===== src/rtl/gcd_pkg.sv =====
// Shared types and constants for the gcd core requester.
package gcd_pkg;

  // Operand/result width of the gcd core.
  localparam int GCD_W = 4;

  // Default number of WAIT cycles before the core is declared hung.
  localparam int GCD_TIMEOUT_DEFAULT = 63;

  // Requester control states.
  typedef enum logic [2:0] {
    IDLE,
    START,
    WAIT,
    RECOVER,
    RESP
  } req_state_t;

  // A zero operand never lets the core terminate, so such pairs are answered locally.
  function automatic logic has_zero_operand(input logic [GCD_W-1:0] a,
                                            input logic [GCD_W-1:0] b);
    return (a == '0) || (b == '0);
  endfunction

endpackage


===== src/rtl/gcd_req_timer.sv =====
// Saturating WAIT-cycle counter for the gcd requester watchdog.
// expired is asserted in the enabled cycle whose increment reaches TIMEOUT,
// so WAIT lasts exactly TIMEOUT cycles before the hang is declared.
module gcd_req_timer
  import gcd_pkg::*;
#(
  parameter int TIMEOUT = GCD_TIMEOUT_DEFAULT
) (
  input  logic clk,
  input  logic rst,
  input  logic clear,
  input  logic enable,
  output logic expired
);

  localparam int CW = $clog2(TIMEOUT + 1);

  logic [CW-1:0] count;
  logic [CW:0]   count_inc;
  logic          at_limit;

  assign at_limit  = (count == CW'(TIMEOUT));
  assign count_inc = {1'b0, count} + (CW + 1)'(1);
  assign expired   = enable & (at_limit | (count_inc == (CW + 1)'(TIMEOUT)));

  // Count enabled cycles, restart on clear, hold once TIMEOUT is reached.
  always_ff @(posedge clk or posedge rst) begin
    if (rst) begin
      count <= '0;
    end else if (clear) begin
      count <= '0;
    end else if (enable && !at_limit) begin
      count <= count_inc[CW-1:0];
    end
  end

endmodule


===== src/rtl/gcd_requester.sv =====
// Initiator for the gcd core ena/rdy interface. Takes operand pairs from a
// valid/ready request stream, runs them through the core (or answers zero
// operands directly), and returns the result on a valid/ready response
// stream. A watchdog resets a core that never raises rdy and reports an error.
module gcd_requester
  import gcd_pkg::*;
#(
  parameter int W       = GCD_W,
  parameter int TIMEOUT = GCD_TIMEOUT_DEFAULT
) (
  input  logic         clk,
  input  logic         rst,
  input  logic         req_valid,
  output logic         req_ready,
  input  logic [W-1:0] req_a,
  input  logic [W-1:0] req_b,
  output logic         rsp_valid,
  input  logic         rsp_ready,
  output logic [W-1:0] rsp_gcd,
  output logic         rsp_err,
  output logic         core_ena,
  output logic [W-1:0] core_in1,
  output logic [W-1:0] core_in2,
  input  logic         core_rdy,
  input  logic [W-1:0] core_out,
  output logic         core_rst
);

  req_state_t state;
  logic       timer_expired;
  logic       zero_pair;

  // The watchdog restarts in START and counts only while waiting on the core.
  gcd_req_timer #(
    .TIMEOUT (TIMEOUT)
  ) u_timer (
    .clk     (clk),
    .rst     (rst),
    .clear   (state == START),
    .enable  (state == WAIT),
    .expired (timer_expired)
  );

  assign req_ready = (state == IDLE);
  assign zero_pair = (req_a == '0) || (req_b == '0);

  // Request/response sequencing with registered core strobes and results.
  // core_ena and core_rst are set on the transition into START/RECOVER so
  // each is a single-cycle pulse aligned with that state.
  always_ff @(posedge clk or posedge rst) begin
    if (rst) begin
      state     <= IDLE;
      rsp_valid <= 1'b0;
      rsp_gcd   <= '0;
      rsp_err   <= 1'b0;
      core_ena  <= 1'b0;
      core_rst  <= 1'b0;
      core_in1  <= '0;
      core_in2  <= '0;
    end else begin
      core_ena <= 1'b0;
      core_rst <= 1'b0;
      unique case (state)
        IDLE: begin
          if (req_valid) begin
            core_in1 <= req_a;
            core_in2 <= req_b;
            if (zero_pair) begin
              rsp_gcd   <= req_a | req_b;
              rsp_err   <= 1'b0;
              rsp_valid <= 1'b1;
              state     <= RESP;
            end else begin
              core_ena <= 1'b1;
              state    <= START;
            end
          end
        end
        START: begin
          state <= WAIT;
        end
        WAIT: begin
          // A result arriving in the timeout cycle still wins.
          if (core_rdy) begin
            rsp_gcd   <= core_out;
            rsp_err   <= 1'b0;
            rsp_valid <= 1'b1;
            state     <= RESP;
          end else if (timer_expired) begin
            rsp_gcd  <= '0;
            rsp_err  <= 1'b1;
            core_rst <= 1'b1;
            state    <= RECOVER;
          end
        end
        RECOVER: begin
          rsp_valid <= 1'b1;
          state     <= RESP;
        end
        RESP: begin
          if (rsp_ready) begin
            rsp_valid <= 1'b0;
            state     <= IDLE;
          end
        end
        default: begin
          state <= IDLE;
        end
      endcase
    end
  end

endmodule


===== config.mk =====
export PLATFORM = ihp-sg13g2
export DESIGN_NAME = gcd_requester
export DESIGN_NICKNAME = d
export VERILOG_FILES = /design/src/rtl/gcd_pkg.sv /design/src/rtl/gcd_req_timer.sv /design/src/rtl/gcd_requester.sv
export SDC_FILE = /design/constraint.sdc
export NUM_CORES = 1
export LEC_CHECK = 0
export ABC_AREA = 1
export BUFFER_PORTS_ARGS = -buffer_cell sg13g2_buf_2
export CAP_MARGIN = 30
export CELL_PAD_IN_SITES_DETAIL_PLACEMENT = 1
export CELL_PAD_IN_SITES_GLOBAL_PLACEMENT = 2
export CORE_UTILIZATION = 36
export CTS_BUF_LIST = sg13g2_buf_16
export CTS_CLUSTER_SIZE = 7
export DETAILED_ROUTE_END_ITERATION = 10
export PLACE_DENSITY = 0.94
export SYNTH_ARGS = -nofsm -noshare
export SYNTH_HDL_FRONTEND = slang
export SYNTH_SLANG_ARGS = --single-unit
export TNS_END_PERCENT = 5

===== constraint.sdc =====
create_clock -name clk -period 1.4 [get_ports clk]
set_input_delay 0.28 -clock clk [delete_from_list [all_inputs] [get_ports clk]]
set_output_delay 0.28 -clock clk [all_outputs]
set_load 0.01 [all_outputs]

* Yosys cells after proc, flatten, opt, wreduce, memory -nomap -nowiden
Cells that the tools add are included.
** Storage, ports and cells
- Bits in registers :: 25
- Input port bits :: 17
- Output and inout port bits :: 17
- Word-level logic and storage cells :: 66
** Operators by class
- Add/sub/neg operators :: 1
- Equality and inequality tests :: 11
- Muxes and demuxes :: 29
- Bitwise logic cells :: 3
- Reductions and logical operators :: 13
** Operator list (number)
- $mux 4 :: 4
- $mux 3 :: 5
- $pmux 3 s5 :: 1
- $mux 1 :: 14
- $mux 6 :: 2
- $logic_not 4->1 :: 2
- $pmux 4 s2 :: 1
- $add 6x1->7 const B :: 1
- $eq 7x6->1 const B :: 1
- $eq 3x2->1 const B :: 2
- $eq 6x6->1 const B :: 1
- $ne 2x2->1 const B :: 3
- $reduce_and 5->1 :: 1
- $or 4x4->4 :: 1
- $pmux 1 s4 :: 1
- $reduce_and 4->1 :: 1
- $reduce_bool 2->1 :: 2
- $reduce_bool 4->1 :: 1
- $eq 3x1->1 const B :: 1
- $eq 3x3->1 const B :: 1
- $logic_not 3->1 :: 1
- $ne 3x3->1 const B :: 1
- $reduce_and 3->1 :: 1
- $ne 2x1->1 const B :: 1
- 7 further kinds :: 7

* Logic depth before layout (Yosys ltp)
Gate-level depths: netlist of run 1.
- Depth in word-level cells :: 7
- Depth in mapped cells :: 8

* Cells and area by module
Synthesis of run 1 repeated with hierarchy kept, for this count alone.
** Second synthesis, totals
- Cells, all modules :: 146
- Area total of the unflattened synthesis :: 2313.4 µm²
** By module, submodules not included
- gcd_requester :: instances 1, cells each 98, area an instance 1672.9 µm², sequential area each 930.8 µm²
- gcd_req_timer :: instances 1, cells each 48, area an instance 640.5 µm², sequential area each 293.9 µm²

* Worst setup path before layout of run 1
OpenSTA, ideal clock, no wires.
- Path kind :: flip-flop to flip-flop
- Start :: register state[1]
- End :: register core_in1[0]
- Setup time :: 118 ps
- Arrival time :: 726 ps
- Data required time :: 1282 ps
- Slack :: 555 ps
- Cell stages (with the launch flop) :: 5
- Buffers on the path :: 1
- Clock period less this slack :: 845 ps
- Cells stage by stage :: dfrbpq_1 nor3_2 nand2_1 buf_2 mux2_1
** On the way
- Word-level cells in the longest chain between the ends :: 2
** Ends and longest elaborated chain
- start, declared :: RTL line gcd_requester.sv:29 : req_state_t state;
- start signal, assigned :: RTL line gcd_requester.sv:52 : state <= IDLE;
- start signal, assigned :: RTL line gcd_requester.sv:72 : state <= RESP;
- start signal, assigned :: RTL line gcd_requester.sv:75 : state <= START;
- $logic_not 3->1
- named net req_ready :: RTL line gcd_requester.sv:14 : output logic req_ready,
- $reduce_and 2->1 (no line)
- end signal, assigned :: RTL line gcd_requester.sv:66 : core_in1 <= req_a;
- end, declared :: RTL line gcd_requester.sv:22 : output logic [W-1:0] core_in1,
The timed path passes the listed nets, and every way through them passes these cells.
A chain may end at the register's enable or synchronous reset.

* Worst setup path after layout of run 1
- Start :: register state[2]
- End :: register rsp_gcd[0]
** On the way
- Word-level cells in the longest chain between the ends :: 4
- Elaborated cells on any way between the ends :: 9
- Those cells by class :: eq/ne (4); mux (1); bitwise (1); reduce/logical (3)
** Ends and longest elaborated chain
- $eq 3x2->1 :: RTL line gcd_requester.sv:40, gcd_requester.sv:63
- $and 1x1->1 :: RTL line gcd_req_timer.sv:24 : assign expired = enable & (at_limit | (count_inc == (CW + 1)'(TIMEOUT)));
- $ne 3x3->1 (no line)
- $reduce_and 4->1 (no line)
- end signal, assigned :: RTL line gcd_requester.sv:69 : rsp_gcd <= req_a | req_b;
- end signal, assigned :: RTL line gcd_requester.sv:85 : rsp_gcd <= core_out;
- end, declared :: RTL line gcd_requester.sv:19 : output logic [W-1:0] rsp_gcd,
Several ways; a longest one is shown, not always the timed one.

==> results of run 1 <==
[flip-flops by register name, summed over array words and instances (netlist names)]
| signal | count |
|---|---|
| core_rst | 1 |
| rsp_err | 1 |
| core_ena | 1 |
| core_in1 | 4 |
| state | 3 |
| core_in2 | 4 |
| rsp_valid | 1 |
| rsp_gcd | 4 |
| u_timer.count | 6 |
[per-stage QoR]
stage / hold WS [ns] / worst slack, ns
3_5_place_dp: 0.2825 / 0.3440
2_1_floorplan: 0.2710 / 0.4829
3_3_place_gp: 0.2781 / 0.3734
5_1_grt: 0.3114 / 0.2093
6_report: 0.2911 / 0.3337
4_1_cts: 0.2964 / 0.3311
[cell usage in the layout (no fill, tap or decap)]
cell type / Yosys / routed
dfrbpq_1: 25 / 25
nand2b_2: 2 / 2
a21oi_1: 5 / 5
nand2_1: 33 / 33
nor2_1: 12 / 12
buf_8: 0 / 1
inv_2: 1 / 1
mux2_1: 8 / 8
inv_1: 12 / 15
nor3_2: 1 / 1
o21ai_1: 9 / 9
buf_2: 1 / 33
nand2b_1: 2 / 2
nor2_2: 3 / 3
xor2_1: 1 / 1
buf_16: 0 / 5
nand3_1: 15 / 15
buf_1: 1 / 5
nor2b_1: 4 / 4
nand2_2: 4 / 4
[layout make-up]
cell class | count | area, µm² | share of cell area, %
inverters | 13 | 72.58 | 2.569
clock buffers | 5 | 226.8 | 8.028
repair buffers | 39 | 359.3 | 12.72
flip-flops and latches | 25 | 1225 | 43.35
multi-input cells | 99 | 925.3 | 32.76
clock inverters | 3 | 16.33 | 0.5780
[per-layer routing]
metal	track usage [%]	share of wire, %	vias up
Metal5	0	0	-
Metal4	0	0.065	0
Metal3	7.622	39	2
Metal2	14.96	61	452
Metal1	-	-	554
[worst max-delay path: cells and delay by family, from the launching register on]
family,cells,cell delay (ns)
simple gates,7,0.73
flops,1,0.22
[power groups by stage]
stage	logic [µW]	registers (µW)	clock network, µW
finish	799	1460	739
global route	908	1490	778
global placement	786	1450	0
CTS	819	1460	749
floorplan	463	1480	0
detailed placement	806	1470	0
[worst paths after layout]
| kind | endpoint | slack [ns] | cells after the start |
|---|---|---|---|
| worst max register to register | rsp_gcd[0] | 0.33 | 7 |
| min in group asynchronous | state[1] | 0.51 | 2 |
| max in group asynchronous | core_in1[2] | 0.61 | 4 |
| worst max-delay path | rsp_gcd[0] | 0.33 | 7 |
| worst min register to register | rsp_valid | 0.29 | 2 |
| worst min-delay path | rsp_valid | 0.29 | 2 |
[logic make-up after synthesis]
family | after synthesis | share of synthesized area, %
muxes | 8 | 6.483
xor gates and xnor gates | 1 | 0.6483
and+or+nand+nor | 76 | 28.53
buffers and inverters | 15 | 3.971
DFF | 25 | 54.70
AOI/OAI and AO/OA | 14 | 5.673
==> flow_summary.yaml, run 1 <==
flow_run:
  drv_cap: 0
routing:
  drt-pass1-iter-count: 4
  wl_mm: 4.610
  wl_metal2_mm: 2.807
  viasPerCell: 5.478
  dr_total_vias: 1008
  ant_nets: 0
  wl_metal3_mm: 1.799
  routed-wl-metal4_um: 3
  wl_per_cell_um: 25.05
  drc: 0
  drt_iter0_drc: 24
final_layout:
  nFillCells: 431
  layout.nets: 200
  drive_above_1_share_pct: 27.17
  antenna_cells: 0
  final_cell_area_um2: 2825
  post-route-util_pct: 47.76
  area_growth_pct: 26.17
  fin_cells: 184
worst_setup_path:
  critPathSlowestCell: "dfrbpq_1"
  critical_path_class: "flop to flop"
  crit_path_frequent_cell: "nand2_1"
  cp_max_fo: 8
  arrival_ns: 1.08
  crit_path_end_kind: "flop"
  path_cells: "nor2_2 -> nand2_2 -> nor2b_1 -> nand2_1 -> nand2_1 -> nand3_1 -> nand2_1"
  worstSetupStartpointType: "flop"
  r2r_start: "state[2]"
  worst_ep_required_time_ns: 1.42
  max_stage_delay_ns: 0.22
  cp-startpoint: "state[2]"
power:
  p_leak_uw: 0.1902
  power.density_nw_per_um2: 1061
  p_seq_share_pct: 48.7
  p_sw_uw: 761.2
  fin_total_pwr_uw: 2997
  swShare_pct: 25.40
  intPower_uw: 2235
  clock_power_share_pct: 24.7
  ir_worst_vdd_v: 0.008984
  pwr-share-comb_pct: 26.7
yosys:
  ys_ff_latch: 25
  synth_fp_nets: 156
  yosysWarnings: 1
  yosysSeqAreaShare_pct: 54.70
  synth_commonest_cells: "33 x nand2_1, 25 x dfrbpq_1, 15 x nand3_1, 12 x inv_1, 12 x nor2_1"
  netlist_area_um2: 2239
  yosysUniqueCellTypes: 18
  ys_top_cells_by_area: "dfrbpq_1 55%, nand2_1 11%, mux2_1 6.5%, nand3_1 6.1%, nor2_1 3.9%"
  syn_area_per_cell_um2: 16.11
  yosysMostFrequentCell: "nand2_1"
  yosysTopAreaCell: "dfrbpq_1"
  synth_top_area_share_pct: 54.70
  ys.flop_type: "dfrbpq_1"
  syn_inst: 139
clock_tree:
  cts_buffers: 5
  ctsResizeCount: 0
  postCtsSetupBuffers: 0
  cts_sinks: 25
  clk_latency_ns: 0.13
  hold_buffers: 0
  cts_tree: "built"
  cts_root_buffer: "buf_16"
  cts.clk_slew.worst_paths_ns: 0.02
  h-tree-depth: 2
  clockBufferDepth: 2
die:
  pin_count: 34
  core_area_um2: 5915
  nWellTaps: 0
  initial_core_util_pct: 37.85
  die_area_um2: 12960
  die_w_um: 113.9
  row_count: 20
  die_y_um: 113.9
place:
  portBuffers: 33
  dp_hpwl_mm: 3.770
  gp_congestion: 0.4499
  postPlaceCellArea_um2: 2582
  dp.cells: 176
timing:
  fmax_mhz: 937.8
  finalSetupViolCount: 0
  period_share_pct: 76.16
  rsz0062_at_grt: "no"
  timing_hold_violations_final: 0
  period_minus_slack_ns: 1.066
  clock_skew_ns: 0.001390
  setup_tns_ns: 0
  drv_slew: 0
  maxSlewHeadroom_pct: 87.67
  worst_slew_pin_slew_ns: 0.3092
  drv_fanout: 0
worst_hold_path:
  min_path_type: "flop to flop"
  hp-start: "rsp_valid"
global_route:
  track_usage_pct: 5.426
  grt_pass1_vias: 1138
  antenna_found_initial: 0
  grt_max_degree: 9
  grt_pass1_wl_mm: 7.603
  grt_overflow: 0
run_status:
  status: "finished, final reports clean"
(Power assumes the default switching activity.)
==> inputs of run 2 (changes only) <==
Settings changed: ABC_AREA 1 to 0, CORE_UTILIZATION 36 to 35, PLACE_DENSITY 0.94 to 0.89.
Clock period 1.4 ns to 1.1 ns, I/O delays scaled along.
==> run 2 against run 1 <==
  * Via count rose by 0.69%
  * Critical endpoint is now rsp_gcd[3]
  * Synthesized cell count decreased by 15%
  * Clock power increased by 26%
  * Wire length down 2.5%
  * First-iteration DRC count rose by 140%
  * Area after synthesis down 0.41%
  * Total power grew 22%
==> flow_summary.yaml, run 2 <==
run_status:
  status: "finished, final reports clean"
die:
  die_w_um: 114.8
  pin_count: 34
  core_area_um2: 5988
  nWellTaps: 0
  row_count: 20
  die_area_um2: 13180
  die_y_um: 114.8
  initial_core_util_pct: 37.24
global_route:
  antenna_found_initial: 0
  grt_max_degree: 9
  grt_pass1_vias: 1134
  grt_overflow: 0
  grt_pass1_wl_mm: 7.005
  track_usage_pct: 4.918
worst_setup_path:
  worst_ep_required_time_ns: 1.11
  arrival_ns: 1.07
  cp_max_fo: 4
  worstSetupStartpointType: "flop"
  critical_path_class: "flop to flop"
  crit_path_end_kind: "flop"
timing:
  maxSlewHeadroom_pct: 91.73
  fmax_mhz: 948.6
  drv_fanout: 0
  whs_ns: 0.2983
  setup_tns_ns: 0
  timing_hold_violations_final: 0
  period_share_pct: 95.83
  finalSetupViolCount: 0
  period_minus_slack_ns: 1.054
  rsz0062_at_grt: "yes"
  clock_skew_ns: 0.001470
  drv_slew: 0
  worst_slew_pin_slew_ns: 0.2074
routing:
  routed-wl-metal4_um: 71
  top_layer_used: "Metal4"
  viasPerCell: 5.767
  ant_nets: 0
  wl_per_cell_um: 25.55
  drt-pass1-iter-count: 4
  wl_metal3_mm: 1.980
  wl_metal2_mm: 2.444
  drc: 0
  dr_total_vias: 1015
  drt_iter0_drc: 57
  wl_mm: 4.496
yosys:
  yosysTopAreaCell: "dfrbpq_1"
  ys.flop_type: "dfrbpq_1"
  ys_ff_latch: 25
  yosysSeqAreaShare_pct: 54.92
  syn_inst: 118
  yosysUniqueCellTypes: 27
  yosysMostFrequentCell: "dfrbpq_1"
  synth_fp_nets: 135
  synth_commonest_cells: "25 x dfrbpq_1, 15 x mux2_1, 13 x a21oi_1, 10 x inv_1, 10 x nand2_1"
  synth_top_area_share_pct: 54.92
  yosysWarnings: 1
  netlist_area_um2: 2230
  ys_top_cells_by_area: "dfrbpq_1 55%, mux2_1 12%, a21oi_1 5.3%, nand2_1 3.3%, inv_1 2.4%"
  syn_area_per_cell_um2: 18.90
place:
  dp_hpwl_mm: 3.714
  dp.cells: 164
  gp_congestion: 0.5202
  portBuffers: 33
final_layout:
  antenna_cells: 0
  fin_cells: 176
  final_common_cell: "buf_2"
  post-route-util_pct: 48.27
  area_growth_pct: 29.62
  regMostFlops: "u_timer.count"
  largest_reg_flops: 6
  layout.nets: 192
  most-common-layout-cells: "36 x buf_2, 22 x dfrbpq_1, 18 x buf_1"
  drive_above_1_share_pct: 28.98
clock_tree:
  h-tree-depth: 2
  clockBufferDepth: 2
  hold_buffers: 0
  cts_sinks: 25
  cts.clk_slew.worst_paths_ns: 0.02
  clk_latency_ns: 0.13
  cts_buffers: 5
  cts_root_buffer: "buf_16"
  cts_tree: "built"
power:
  ir_worst_vdd_v: 0.006833
  p_leak_uw: 0.1938
  power.density_nw_per_um2: 1263
  fin_total_pwr_uw: 3650
worst_hold_path:
  min_path_type: "input pin to flop"
flow_run:
  drv_cap: 0
## run 2: cell count changes after synthesis, moves of 5 or more
cell | previous run | this run
nand2_1 | 33 | 10
a21oi_1 | 5 | 13
nor2_1 | 12 | 4
nand3_1 | 15 | 2
o21ai_1 | 9 | 3
or2_1 | 0 | 5
mux2_1 | 8 | 15
## run 2: per-stage QoR
step | setup WS, ns | area [µm²]
4_1_cts | 0.0004918 | 2856
6_report | 0.04583 | 2890
5_1_grt | -0.03675 | 2890
2_1_floorplan | 0.01068 | 2230
3_5_place_dp | -0.03254 | 2613
3_3_place_gp | 0.009039 | 2613
## run 2: cell type report
type	count	area, µm²
clock inverter	3	16.33
inverter	10	54.43
clock buffer	5	226.8
timing repair buffer	54	457.2
multi-input combinational	79	905.4
sequential	25	1230
fill	411	3097
## run 2: power breakdown
part	switching, µW	total [µW]	internal [µW]
registers	123	1800	1670
clock network	260	930	670
logic	437	923	485
total	821	3650	2830
## run 2: layer usage
layer / up-vias / track usage [%]
Metal1: 548 / -
Metal2: 454 / 12.64
Metal3: 13 / 7.621
Metal4: 0 / 0
Metal5: - / 0
## run 2: cells by family after synthesis
group / Yosys count / share of synthesized area, %
DFF: 25 / 54.92
and+or+nand+nor: 42 / 18.15
muxes: 16 / 13.10
buffers and inverters: 14 / 4.475
AOI/OAI and AO/OA: 21 / 9.354
## run 2: final timing paths
path                            slack (ns)  depth (start not counted)             start     endpoint
worst max-delay path                  0.05                          5  u_timer.count[1]   rsp_gcd[3]
worst min-delay path                  0.30                          2          req_b[2]  core_in2[2]
worst max register to register        0.05                          5  u_timer.count[1]   rsp_gcd[3]
worst min register to register        0.31                          2           rsp_err      rsp_err
max in group asynchronous             0.39                          3               rst     state[0]
min in group asynchronous             0.45                          2               rst  core_in2[1]
## run 2: worst max-delay path, stage by stage (launching register included)
cell and delay, ns:
dfrbpq_2 0.19, and4_1 0.19, nand2_2 0.07, a221oi_1 0.17
buf_2 0.15, mux2_1 0.17
## run 2: what timing repair did
action | CTS | global route
resized for setup | 0 | 3
setup buffers | 0 | 4
hold endpoints to repair | 0 | 0
setup endpoints to repair | 0 | 4
==> inputs of run 3 (changes only) <==
--- a/config.mk
+++ b/config.mk
@@ -18,4 +18,5 @@
 export SYNTH_ARGS = -nofsm -noshare
 export SYNTH_HDL_FRONTEND = slang
+export SYNTH_HIERARCHICAL = 1
 export SYNTH_SLANG_ARGS = --single-unit
 export TNS_END_PERCENT = 5
==> constraint.sdc (replaced) <==
create_clock -name clk -period 1.1 [get_ports clk]
set_input_delay 0 -clock clk [delete_from_list [all_inputs] [get_ports clk]]
set_output_delay 0 -clock clk [all_outputs]
set_load 0.01 [all_outputs]
==> run 3 against run 2 <==
  * The run now ends with negative setup slack unresolved
  * Sequential cell count unchanged
  * Critical endpoint is now rsp_gcd[1]
  * Worst hold slack got worse by 0.25 ns
  * Critical path depth increased by 2
==> flow_summary.yaml, run 3 <==
run_status:
  status: "finished with violations"
  violations: "negative setup slack"
clock_tree:
  clockBufferDepth: 2
  h-tree-depth: 2
  cts_root_buffer: "buf_16"
  cts_tree: "built"
  clk_latency_ns: 0.14
  hold_buffers: 0
  cts.clk_slew.worst_paths_ns: 0.02
  cts_buffers: 5
  cts_sinks: 25
place:
  portBuffers: 33
  gp_congestion: 0.4700
  postPlaceCellArea_um2: 2611
  dp_hpwl_mm: 3.817
power:
  power.density_nw_per_um2: 1291
  ir_worst_vdd_v: 0.005839
  p_leak_uw: 0.1916
die:
  pin_count: 34
  nWellTaps: 0
  initial_core_util_pct: 37.18
  die_w_um: 114.8
  core_area_um2: 5988
  die_y_um: 114.8
  row_count: 20
  die_area_um2: 13170
routing:
  routed-wl-metal4_um: 57
  drt_iter0_drc: 65
  dr_total_vias: 1079
  wl_metal3_mm: 2.038
  wl_metal2_mm: 2.699
  viasPerCell: 5.832
  drt-pass1-iter-count: 4
  wl_mm: 4.794
  top_layer_used: "Metal4"
  wl_per_cell_um: 25.91
  ant_nets: 0
  drc: 0
timing:
  fin_ws_ns: -0.08837
  period_minus_slack_ns: 1.188
  finalSetupViolCount: 6
  worst_slew_pin_slew_ns: 0.2535
  drv_fanout: 0
  clock_skew_ns: 0.003172
  period_share_pct: 108.0
  rsz0062_at_grt: "yes"
  drv_slew: 0
  maxSlewHeadroom_pct: 89.89
  fmax_mhz: 841.5
  timing_hold_violations_final: 0
final_layout:
  antenna_cells: 0
  post-route-util_pct: 48.97
  multi_input_area_um2: 909.0
  seq_area_um2: 1227
  most-common-layout-cells: "39 x buf_2, 24 x dfrbpq_1, 22 x buf_1"
  drive_above_1_share_pct: 27.57
  nFillCells: 412
  final_common_cell: "buf_2"
  largest_reg_flops: 6
  layout.nets: 201
  final_cell_area_um2: 2932
  area_growth_pct: 31.70
  regMostFlops: "u_timer/count"
yosys:
  ys.flop_type: "dfrbpq_1"
  synth_commonest_cells: "25 x dfrbpq_1, 15 x a21oi_1, 12 x mux2_1, 9 x nand2_1, 7 x nor2_1"
  yosysTopAreaCell: "dfrbpq_1"
  yosysUniqueCellTypes: 25
  yosysMostFrequentCell: "dfrbpq_1"
  netlist_area_um2: 2226
  synth_top_area_share_pct: 55.02
  syn_inst: 119
  yosysSeqAreaShare_pct: 55.02
  yosysWarnings: 4
  syn_area_per_cell_um2: 18.71
  ys_ff_latch: 25
  ys_top_cells_by_area: "dfrbpq_1 55%, mux2_1 9.8%, a21oi_1 6.1%, nand2_1 2.9%, or2_1 2.4%"
  synth_fp_nets: 136
worst_hold_path:
  holdPathEnd: "core_ena"
  hold_path_depth: 3
  min_path_type: "input pin to flop"
  hp-start: "req_valid"
global_route:
  grt_pass1_vias: 1138
  grt_max_degree: 9
  track_usage_pct: 5.389
  grt_overflow: 0
  antenna_found_initial: 0
  grt_pass1_wl_mm: 7.545
worst_setup_path:
  path_cells: "nor2b_2 -> and2_1 -> and3_1 -> o21ai_1 -> a21oi_1 -> nor2b_2 -> mux2_1"
  path_delay_family: "simple AND/OR/NAND/NOR gates"
  cp_max_fo: 4
  arrival_ns: 1.20
  rrSetupSlack_ns: -0.09
  critical_path_class: "flop to flop"
  r2r_end: "rsp_gcd[1]"
  crit_path_end_kind: "flop"
  r2r_start: "state[1]"
  r2r_cells: 7
  cp-startpoint: "state[1]"
  worstSetupStartpointType: "flop"
  critical_path_cell_count: 7
  worst-path-buf-inv: 0
  critPathSlowestCell: "dfrbpq_2"
  crit_path_frequent_cell: "nor2b_2"
  worst_ep_required_time_ns: 1.12
  max_stage_delay_ns: 0.19
flow_run:
  drv_cap: 0
## run 3: cell count changes after synthesis, moves of 2 or more
cell,delta
and3_1,+3
and2_1,-2
nor2b_2,+2
mux2_1,-3
nor2_1,+3
buf_8,+2
nor2b_1,+3
inv_1,-4
buf_4,-2
nor4_2,-2
a21oi_1,+2
a21o_1,+2
## run 3: cells by family after synthesis
family                 Yosys count  share of synthesized area (%)
flip-flops                      25                          55.02
AND/OR/NAND/NOR                 47                          19.72
multiplexers                    12                          9.780
AO/OA/AOI/OAI                   25                          11.16
buffers and inverters           10                          4.320
## run 3: per-layer routing
| metal | global-route usage (%) | up-vias |
|---|---|---|
| Metal5 | 0 | - |
| Metal4 | 0 | 0 |
| Metal3 | 7.849 | 15 |
| Metal2 | 14.51 | 489 |
| Metal1 | - | 575 |
## run 3: tightest hold or removal path: stages
cell and delay [ns]:
buf_2 0.07, nand2_1 0.05, nor2_1 0.03
## run 3: repair_timing
action / in CTS / in global routing
resized for setup: 2 / 5
pin swaps: 4 / 8
setup endpoints to repair: 6 / 11
setup buffers: 7 / 2
## run 3: cell type report
class / count / share of cell area, %
Inverter: 7 / 1.361
Timing Repair Buffer: 61 / 17.51
Multi-Input combinational cell: 84 / 31.00
Clock buffer: 5 / 7.735
Sequential cell: 25 / 41.83
Clock inverter: 3 / 0.5569
## run 3: worst max-delay path by stage
stage,to,slack [ns]
final,rsp_gcd[1],-0.09
after global routing,rsp_gcd[1],-0.17
after CTS,rsp_gcd[1],-0.08
after detailed placement,rsp_gcd[3],-0.09
after global placement,rsp_gcd[1],-0.02
after floorplan,rsp_gcd[0],-0.24
## run 3: where the power goes
| part | switching [µW] | internal, µW | total [µW] |
|---|---|---|---|
| Combinational | 499 | 535 | 1030 |
| Clock | 270 | 670 | 940 |
| Sequential | 118 | 1690 | 1810 |
## run 3: through the flow
stage                     setup TNS (ns)  worst slack, ns  hold slack (ns)  instances  total power [µW]
after global routing              -1.093          -0.1703          0.04508        185              3981
final                            -0.4563         -0.08837          0.04782        185              3786
after detailed placement         -0.3553         -0.08928           0.1914        168              2816
after global placement          -0.09320         -0.02372           0.1855        168              2770
after floorplan                   -1.092          -0.2414           0.1055        119              2396
after CTS                        -0.3993         -0.08366          0.04457        183              3801
